<file path="config.mk">
export PLATFORM = asap7
export DESIGN_NAME = trigger_barrier
export DESIGN_NICKNAME = d
export VERILOG_FILES = /design/src/rtl/trigger_barrier_pkg.sv /design/src/rtl/trigger_barrier_enqueue_tracker.sv /design/src/rtl/trigger_barrier.sv
export SDC_FILE = /design/constraint.sdc
export NUM_CORES = 1
export LEC_CHECK = 0
export ABC_AREA = 1
export BUFFER_PORTS_ARGS = -buffer_cell BUFx2_ASAP7_75t_R
export CELL_PAD_IN_SITES_DETAIL_PLACEMENT = 1
export CELL_PAD_IN_SITES_GLOBAL_PLACEMENT = 1
export CORE_MARGIN = 1.5
export CORE_UTILIZATION = 27
export CORNER = WC
export CTS_CLUSTER_DIAMETER = 25
export DETAILED_ROUTE_END_ITERATION = 6
export GPL_ROUTABILITY_DRIVEN = 0
export PLACE_DENSITY_LB_ADDON = 0.3
export SLEW_MARGIN = 20
export SYNTH_ARGS = -nofsm -noshare
export SYNTH_HDL_FRONTEND = slang
export SYNTH_HIERARCHICAL = 1
export SYNTH_MINIMUM_KEEP_SIZE = 0
export SYNTH_SLANG_ARGS = --single-unit
</file>
<file path="constraint.sdc">
# times in ps, capacitances in fF
create_clock -name ap_clk -period 430 [get_ports ap_clk]
set_input_delay 43 -clock ap_clk [delete_from_list [all_inputs] [get_ports ap_clk]]
set_output_delay 43 -clock ap_clk [all_outputs]
set_load 1 [all_outputs]
</file>
<file path="src/rtl/trigger_barrier_pkg.sv">
// Shared types for the trigger barrier: FSM state encoding and counter width.
package BarrierTypes;
   typedef enum logic [1:0] {
      IDLE  = 2'd0,
      START = 2'd1,
      RUN   = 2'd2,
      DONE  = 2'd3
   } barrier_state_t;

   localparam int ROUND_COUNT_W = 16;
endpackage

</file>
<file path="src/rtl/trigger_barrier_enqueue_tracker.sv">
// Pending external-enqueue flag (set wins over clear) and, when TRIGGER_BARRIER_STATS_EN
// is defined, the saturating sync-round counter.
module enqueue_tracker
   import BarrierTypes::*;
#(
   parameter int NUM_INPUTS = 2
) (
   input  logic                     clk,
   input  logic                     srst,
   input  logic                     flush_i,
   input  logic                     sleep_seen_i,
   input  logic [NUM_INPUTS-1:0]    write_i,
   input  logic                     round_clear_i,
   input  logic                     round_inc_i,
   output logic                     pending_o,
   output logic                     pending_next_o,
   output logic [ROUND_COUNT_W-1:0] round_count_o
);

   logic pending_q;
   logic pending_d;

   // A write landing in the same cycle as the all_sleep pulse must survive it.
   always_comb begin
      pending_d = pending_q;
      if (flush_i) begin
         pending_d = 1'b0;
      end else if (|write_i) begin
         pending_d = 1'b1;
      end else if (sleep_seen_i) begin
         pending_d = 1'b0;
      end
   end

   always_ff @(posedge clk) begin
      if (srst) begin
         pending_q <= 1'b0;
      end else begin
         pending_q <= pending_d;
      end
   end

   assign pending_o      = pending_q;
   assign pending_next_o = pending_d;

`ifdef TRIGGER_BARRIER_STATS_EN
   logic [ROUND_COUNT_W-1:0] round_q;
   logic [ROUND_COUNT_W-1:0] round_d;

   always_comb begin
      round_d = round_q;
      if (round_clear_i) begin
         round_d = '0;
      end else if (round_inc_i && (round_q != '1)) begin
         round_d = round_q + 1'b1;
      end
   end

   always_ff @(posedge clk) begin
      if (srst) begin
         round_q <= '0;
      end else begin
         round_q <= round_d;
      end
   end

   assign round_count_o = round_q;
`else
   logic unused_round_inputs;
   assign unused_round_inputs = round_clear_i ^ round_inc_i;
   assign round_count_o       = '0;
`endif

endmodule

</file>
<file path="src/rtl/trigger_barrier.sv">
// Network-level barrier: aggregates trigger status into one-cycle broadcast pulses and
// owns the ap_start/ap_done handshake. Optional stats via TRIGGER_BARRIER_STATS_EN.
module trigger_barrier
   import BarrierTypes::*;
#(
   parameter int NUM_ACTORS = 4,
   parameter int NUM_INPUTS = 2
) (
   input  logic                     ap_clk,
   input  logic                     ap_rst,
   input  logic                     ap_start,
   output logic                     ap_done,
   output logic                     ap_ready,
   output logic                     ap_idle,
   output logic                     trigger_start,
   input  logic [NUM_ACTORS-1:0]    actor_sleep,
   input  logic [NUM_ACTORS-1:0]    actor_sync_exec,
   input  logic [NUM_ACTORS-1:0]    actor_sync_wait,
   input  logic [NUM_ACTORS-1:0]    actor_idle,
   input  logic [NUM_INPUTS-1:0]    input_write,
   output logic                     all_sleep,
   output logic                     all_sync,
   output logic                     all_sync_wait,
   output logic                     external_enqueue,
   output logic [ROUND_COUNT_W-1:0] round_count
);

   barrier_state_t state_q;
   barrier_state_t state_d;

   logic [NUM_ACTORS-1:0] sync_any;
   logic all_sleep_q,     all_sleep_d;
   logic all_sync_q,      all_sync_d;
   logic all_sync_wait_q, all_sync_wait_d;
   logic pending_q;
   logic pending_d;
   logic run_next;

   always_ff @(posedge ap_clk) begin
      if (ap_rst) begin
         state_q <= IDLE;
      end else begin
         state_q <= state_d;
      end
   end

   always_comb begin
      state_d       = state_q;
      ap_idle       = 1'b0;
      trigger_start = 1'b0;
      ap_done       = 1'b0;
      case (state_q)
         IDLE: begin
            ap_idle = 1'b1;
            if (ap_start) begin
               state_d = START;
            end
         end
         START: begin
            trigger_start = 1'b1;
            state_d       = RUN;
         end
         RUN: begin
            if (&actor_idle) begin
               state_d = DONE;
            end
         end
         DONE: begin
            ap_done = 1'b1;
            state_d = IDLE;
         end
         default: state_d = IDLE;
      endcase
   end

   assign ap_ready = ap_done;

   for (genvar gi = 0; gi < NUM_ACTORS; gi++) begin : g_sync_any
      assign sync_any[gi] = actor_sync_exec[gi] | actor_sync_wait[gi];
   end

   // Aggregates are gated on the state they will be visible in, so they never leak into DONE.
   assign run_next = (state_d == RUN);

   always_comb begin
      all_sleep_d     = run_next & (&actor_sleep) & ~all_sleep_q;
      all_sync_d      = run_next & (&sync_any) & ~all_sync_q;
      all_sync_wait_d = run_next & (&actor_sync_wait) & ~pending_d & ~all_sync_wait_q;
   end

   always_ff @(posedge ap_clk) begin
      if (ap_rst) begin
         all_sleep_q     <= 1'b0;
         all_sync_q      <= 1'b0;
         all_sync_wait_q <= 1'b0;
      end else begin
         all_sleep_q     <= all_sleep_d;
         all_sync_q      <= all_sync_d;
         all_sync_wait_q <= all_sync_wait_d;
      end
   end

   enqueue_tracker #(
      .NUM_INPUTS(NUM_INPUTS)
   ) u_enqueue_tracker (
      .clk           (ap_clk),
      .srst          (ap_rst),
      .flush_i       (state_d == IDLE),
      .sleep_seen_i  (all_sleep_q),
      .write_i       (input_write),
      .round_clear_i (state_q == START),
      .round_inc_i   (all_sync_q),
      .pending_o     (pending_q),
      .pending_next_o(pending_d),
      .round_count_o (round_count)
   );

   assign all_sleep        = all_sleep_q;
   assign all_sync         = all_sync_q;
   assign all_sync_wait    = all_sync_wait_q;
   assign external_enqueue = pending_q;

endmodule

</file>
# --- Word-level counts from Yosys, hierarchy flattened ---
# Cells that the tools add are included.
op_classes:
  eq_ne: 4
  muxes: 9
  bitwise: 15
  reduce_logical: 7
ops:
  columns: ["op", "count"]
  rows:
  - ["AND reduction 4 bit", 4]
  - ["case mux 2 bit (4 select lines)", 1]
  - ["bitwise AND 1 bit", 7]
  - ["== test 2 bit, second input constant", 3]
  - ["two-way mux 1 bit", 6]
  - ["logical NOT 2 bit", 2]
  - ["two-way mux 2 bit", 2]
  - ["NOT 1 bit", 4]
  - ["bitwise OR 1 bit", 4]
  - ["== test 2 x 1 -> 1 bit, second input constant", 1]
  - ["OR reduction 2 bit", 1]
totals:
  ff_bits: 6
  elab_cells: 40

# --- Logic depth before layout (Yosys ltp) ---
# Gate-level depths: netlist of the first run.
depth:
  ltp_word: 8
  mapped_depth: 11
  ltp_nobuf: 11

# --- Hierarchy ---
# Netlist of the first run, hierarchy kept.
by_module_without_submodules:
  columns: ["mod", "instances", "cells_each", "area_per_inst_um2", "seq_area_each_um2"]
  rows:
  - ["trigger_barrier", 1, 47, 5.234, 1.458]
  - ["enqueue_tracker", 1, 27, 2.100, 0.292]

# --- Least setup slack after synthesis of the first run ---
# Ideal clock, no wire load.
synth_path:
  path_type: "reg-to-reg"
  startpoint: "register state_q[0]"
  endpoint: "register all_sync_wait_q, in the netlist all_sync_wait"
  setup_time_ps: 30.0
  arrival_ps: 333.6
  t_required_ps: 400.0
  path_slack_ps: 66.4
  path_stages_with_launch: 11
  n_path_buf: 0
  synth_period_minus_slack_ps: 363.6
  path_cell_list: "DFFHQNx1 > AND2x4 > NAND2x1 > AND3x1 > INVx1 > OAI21x1 > INVx1 > INVx1 > AND3x1 > NAND2x1 > NOR2x1"
synth_between:
  elab_chain_len: 7
  word_cells_on_any_way: 14
synth_rtl:
  columns: ["element", "line_no", "text"]
  rows:
  - ["start, declared", "trigger_barrier.sv:28", "barrier_state_t state_q;"]
  - ["start signal, assigned", "trigger_barrier.sv:43", "state_q <= state_d;"]
  - ["== test 2 bit (tied with other cells)", "trigger_barrier.sv:52", "case (state_q)"]
  - ["case mux 2 bit (4 select lines) *", "trigger_barrier.sv:52", null]
  - ["logical NOT 2 bit *", "trigger_barrier.sv:108", ".flush_i (state_d == IDLE),"]
  - ["two-way mux 1 bit *", "trigger_barrier_enqueue_tracker.sv:26", "if (flush_i) begin"]
  - ["net pending_d", "trigger_barrier.sv:36", "logic pending_d;"]
  - ["NOT 1 bit *", "trigger_barrier.sv:88", "all_sync_wait_d = run_next & (&actor_sync_wait) & ~pending_d & ~all_sync_wait_q;"]
  - ["bitwise AND 1 bit * (2 in a row)", "trigger_barrier.sv:88", null]
  - ["end signal, assigned", "trigger_barrier.sv:99", "all_sync_wait_q <= all_sync_wait_d;"]
  - ["end, declared", "trigger_barrier.sv:34", "logic all_sync_wait_q, all_sync_wait_d;"]
# The timed path passes the listed nets; every way through them passes the cells marked *.
# A chain may end at the register's enable or synchronous reset.

# --- Final worst setup path of the first run ---
layout_path:
  startpoint: "register state_q[1]"
  endpoint: "register all_sync_wait_q, in the netlist all_sync_wait"
# The elaborated chain is that of the path after synthesis.

==> flow_summary.yaml, run 1 <==
die:
  start_util_pct: 29.1
  die-area_um2: 67.4
  ios: 45
  coreArea_um2: 25.2
  rows: 18
  die_h_um: 8.21
  dieWidth_um: 8.21
placement:
  dp_hpwl_um: 170
  place_inst: 136
  placed_cell_area_um2: 9.84
  numPortBuffers: 28
synth:
  synth-seq-cells: 6
  yosys.area.top_type: "DFFHQNx1"
  syn_avg_cell_area_um2: 0.0991
  ys.flop_type: "DFFHQNx1"
  synth_most_common_cell: "BUFx2"
  yosysWarnings: 33
  synth-async-reset-ratio_pct: 0
  ys_top_cells_by_count: "BUFx2 (17), NOR2x1 (12), INVx1 (11), NAND2x1 (10), DFFHQNx1 (6)"
  syn_inst: 74
  synth_area_um2: 7.33
  yosysTopAreaCellShare_pct: 23.9
  seq_area_frac_synth_pct: 23.9
  ys_types: 17
  synth_area_leaders: "DFFHQNx1 (24%), BUFx2 (17%), NOR2x1 (14%)"
detailed_routing:
  routed_wl_um: 177
  wire_per_inst_um: 1.27
  via_per_inst: 4.12
  wl_m3_um: 70
  wl_m4_um: 26
  route.detailed.drc: 0
  postRouteAntennaNets: 0
  dr.first_iter.drc_count: 17
  drtPass1Iterations: 2
  via_count: 573
  m2_length_um: 53
power:
  internal-power_w: 0.0000265
  clockPowerShare_pct: 25.9
  leakage_nw: 102
  p_total_w: 0.0000392
  p_per_area_mw_per_mm2: 3890
  vdd_ir_drop_max_v: 0.00119
  seq_power_share_pct: 39.1
  combPwrFrac_pct: 35.1
  swShare_pct: 32.2
  switchingPower_w: 0.0000126
critical_path:
  worst_ep_required_time_ps: 463
  crit_arrival_ps: 405
  cp_num_buf_inv: 3
  cp_max_fo: 4
  critical_path.top_delay_family: "simple AND/OR/NAND/NOR gates"
  slowest_delay_ps: 107
  critPathCaptureType: "flop"
  cpMaxStageDelayCell: "DFFHQNx1"
  path_cells: "AND2x4 > NAND2x1 > AND3x1 > INVx1 > OAI21x1 > INVx1 > INVx1 > AND3x1 > NAND2x1 > NOR2x1"
  crit_path_start_kind: "flop"
  crit_type: "flop to flop"
  cp_common_cell: "INVx1"
run_status:
  status: "finished, final reports clean"
timing:
  rsz0062_at_grt: "false"
  worst_pin_slew_ps: 89.9
  finalClockSkew_ps: 3.12
  setup_tns_ps: 0
  max_freq_ghz: 2.68
  maxSlewHeadroom_pct: 71.9
  period_needed_ps: 373
  maxSlewViolCount: 0
  setup_violations: 0
  hold_violations: 0
  finalCritPeriodShare_pct: 86.6
grt:
  grt_pass1_wl_um: 274
  grt_max_degree: 6
  track_usage_pct: 3.31
  grt_pass1_vias: 655
  overflow: 0
run:
  cap_violations: 0
finish:
  drive_above_1_share_pct: 37.9
  layout.nets: 126
  fin_cells: 139
  antenna_cells: 0
  design_area_um2: 10.1
  synthToLayoutAreaGrowth_pct: 37.2
  utilization_pct: 39.9
cts:
  htree_levels: 1
  cts-root-buf: "BUFx2"
  path_clk_slew_ps: 18
  postCtsSetupRepairBufs: 0
  numCtsBuffers: 3
  cts_tree: "done"
  cts.sinks: 6
  clk_path_buf_depth: 2
  cts_hold_repair.buffers: 0
  clk_latency_ps: 53
  cts_resized: 0
hold_path:
  hold_path.class: "input port to flop"
[placed cells by master, fill, tap and decap left out]
cell	netlist	routed
OAI21x1	3	3
NAND3x1	1	1
AND3x1	2	2
INVx2	1	1
AND2x2	3	3
NOR3x1	1	1
INVx3	1	1
XOR2x2	1	1
AOI21x1	1	1
TIELOx1	1	16
INVx1	11	11
NAND2x1	10	10
BUFx2	17	31
NOR2x1	12	12
OR3x1	1	1
AND2x4	2	2
DFFHQNx1	6	6
[cell families after synthesis]
logic type / count (synthesis) / synth area share [%]
flops: 6 / 23.9
compound gates: 4 / 6.36
other cells: 1 / 0.596
buf+inv: 30 / 25.2
simple gates: 32 / 41.7
xor+xnor: 1 / 2.19
[layout make-up]
cell class,instances,area [µm²]
sequential,6,1.75
multi-input combinational,37,3.69
inverter,13,0.612
fill,194,15.1
tie,16,0.700
timing repair buffer,28,2.04
clock buffer,3,0.219
tap,36,1.05
[metrics by stage]
stage	hold slack [ps]	worst slack, ps
2_1_floorplan	34.3	66.4
3_3_place_gp	72.6	55.9
3_5_place_dp	72.5	50.8
4_1_cts	14.1	54.9
5_1_grt	13.1	42.3
6_report	14.0	57.4
[worst paths after layout]
| check | startpoint | end | slack, ps | cells past startpoint |
|---|---|---|---|---|
| min reg2reg | u_enqueue_tracker/pending_o | u_enqueue_tracker/pending_o | 113 | 3 |
| max | state_q[1] | all_sync_wait | 57 | 10 |
| max reg2reg | state_q[1] | all_sync_wait | 57 | 10 |
| min | ap_rst | state_q[0] | 14 | 2 |
[sequential cells by signal (all words and copies together) (netlist names)]
name and flops:
u_enqueue_tracker/pending_o 1, all_sync 1, all_sync_wait 1, all_sleep 1, state_q 2
[power groups by stage]
stage               Clock [W]  Sequential (W)  Combinational (W)
floorplan                   0       0.0000156          0.0000110
global placement            0       0.0000157          0.0000136
detailed placement          0       0.0000157          0.0000138
CTS                 0.0000103       0.0000153          0.0000138
global route        0.0000111       0.0000153          0.0000147
finish              0.0000101       0.0000153          0.0000137
[routing by layer]
layer	up-vias	share of wire, %	track usage [%]
M1	242	-	-
M2	252	30	4.92
M3	50	40	5.66
M4	29	15	2.97
M5	0	15	3.14
M6	0	0	0
M7	-	0	0
[worst register-to-register path, stage by stage, from the launching register on]
cell	delay, ps
DFFHQNx1	107
AND2x4	50
NAND2x1	23
AND3x1	40
INVx1	17
OAI21x1	16
INVx1	17
INVx1	13
AND3x1	37
NAND2x1	16
NOR2x1	17
(Power assumes the default switching activity.)
==> run 2: changes to the inputs <==
--- a/config.mk
+++ b/config.mk
@@ -15,7 +15,7 @@
 export CTS_CLUSTER_DIAMETER = 25
 export DETAILED_ROUTE_END_ITERATION = 6
 export GPL_ROUTABILITY_DRIVEN = 0
-export PLACE_DENSITY_LB_ADDON = 0.3
+export PLACE_DENSITY = 0.87
 export SLEW_MARGIN = 20
 export SYNTH_ARGS = -nofsm -noshare
 export SYNTH_HDL_FRONTEND = slang
==> flow_summary.yaml, run 2 (synthesized netlist as in run 1, its figures left out) <==
run_status:
  status: "finished, final reports clean"
detailed_routing:
  routed_wl_um: 177
  via_per_inst: 4.03
  drtPass1Iterations: 3
  via_count: 560
  postRouteAntennaNets: 0
  route.detailed.drc: 0
  dr.first_iter.drc_count: 1
  wire_per_inst_um: 1.27
die:
  die-area_um2: 67.4
  ios: 45
  dieWidth_um: 8.21
  start_util_pct: 29.1
  coreArea_um2: 25.2
  die_h_um: 8.21
  rows: 18
placement:
  pre_cts_ws_ps: 50.8
  dp_hpwl_um: 176
  numPortBuffers: 28
timing:
  setup_violations: 0
  rsz0062_at_grt: "false"
  hold_violations: 0
  max_freq_ghz: 2.67
  worst_pin_slew_ps: 93.9
  fin_ws_ps: 55.8
  setup_tns_ps: 0
  maxSlewViolCount: 0
  finalClockSkew_ps: 2.17
  finalCritPeriodShare_pct: 87.0
  maxSlewHeadroom_pct: 70.7
  period_needed_ps: 374
critical_path:
  critPathCaptureType: "flop"
  r2r_cells: 10
  r2r-start: "state_q[0]"
  crit_path_start_kind: "flop"
  worst_ep_required_time_ps: 462
  crit_type: "flop to flop"
  reg2reg_to: "all_sync_wait"
  crit_arrival_ps: 407
  rrSetupSlack_ps: 56
  cp_max_fo: 5
cts:
  cts_tree: "done"
  clk_latency_ps: 51
  cts_resized: 0
  cts_hold_repair.buffers: 0
  postCtsSetupRepairBufs: 0
  numCtsBuffers: 3
  htree_levels: 1
  cts-root-buf: "BUFx2"
  cts.sinks: 6
  clk_path_buf_depth: 2
  path_clk_slew_ps: 17
hold_path:
  min-delay-start: "ap_rst"
  holdPathEnd: "state_q[0]"
  hold_path.class: "input port to flop"
  hold_depth: 2
power:
  vdd_ir_drop_max_v: 0.00212
  leakage_nw: 102
  p_total_w: 0.0000386
  p_per_area_mw_per_mm2: 3840
finish:
  regMostFlops: "state_q"
  synthToLayoutAreaGrowth_pct: 37.2
  num-fill-cells: 195
  final_common_cell: "BUFx2"
  largest_reg_flops: 2
  layout.nets: 126
  antenna_cells: 0
  drive_above_1_share_pct: 37.9
  utilization_pct: 39.9
  layout_common_cells: "BUFx2 (31), TIELOx1 (16), NOR2x1 (12), INVx1 (11), NAND2x1 (10)"
grt:
  track_usage_pct: 3.35
  overflow: 0
  grt_pass1_wl_um: 289
  grt_max_degree: 6
  grt_pass1_vias: 663
run:
  cap_violations: 0
-- run 2: area by class of cell --
| type | count | area (µm²) | share of cell area (%) |
|---|---|---|---|
| clock buffers | 3 | 0.219 | 2.17 |
| flip-flops and latches | 6 | 1.75 | 17.4 |
| tie cells | 16 | 0.700 | 6.96 |
| repair buffers | 28 | 2.04 | 20.3 |
| well taps | 36 | 1.05 | 10.4 |
| inverters | 13 | 0.612 | 6.09 |
| multi-input cells | 37 | 3.69 | 36.7 |
-- run 2: where the power goes --
part	internal [W]	total (W)	switching (W)	leakage [nW]
clock	0.00000548	0.00000958	0.00000409	2.83
sequential	0.0000143	0.0000154	0.00000106	15.9
combinational	0.00000670	0.0000137	0.00000691	82.9
-- run 2: per-stage QoR --
stage / instances / hold WS, ps / area (µm²)
4_1_cts: 139 / 15.8 / 10.1
5_1_grt: 139 / 16.4 / 10.1
2_1_floorplan: 89 / 34.3 / 7.99
6_report: 139 / 16.4 / 10.1
3_5_place_dp: 136 / 73.5 / 9.84
3_3_place_gp: 136 / 73.3 / 9.84
-- run 2: per-layer routing --
| metal | GRT usage, % | vias to the layer above | routed length [µm] |
|---|---|---|---|
| M1 | - | 242 | - |
| M2 | 5.61 | 246 | 57 |
| M3 | 5.71 | 49 | 70 |
| M4 | 2.18 | 23 | 22 |
| M5 | 3.32 | 0 | 26 |
| M6 | 0 | 0 | 0 |
| M7 | 0 | - | 0 |
-- run 2: worst max path at each step --
stage	end	start	slack, ps	depth (start not counted)
6_report	all_sync_wait	state_q[0]	56	10
5_1_grt	all_sync_wait	state_q[0]	39	10
4_1_cts	all_sync_wait	state_q[0]	53	10
3_5_place_dp	all_sync_wait	state_q[0]	51	10
3_3_place_gp	all_sync_wait	state_q[0]	56	10
2_1_floorplan	all_sync_wait	state_q[0]	66	10
-- run 2: worst max-delay path: stages, from the launching register on --
cell and delay (ps):
DFFHQNx1 110, AND2x4 48, NAND2x1 22, AND3x1 40, INVx1 16, OAI21x1 16
INVx1 17, INVx1 14, AND3x1 38, NAND2x1 17, NOR2x1 17
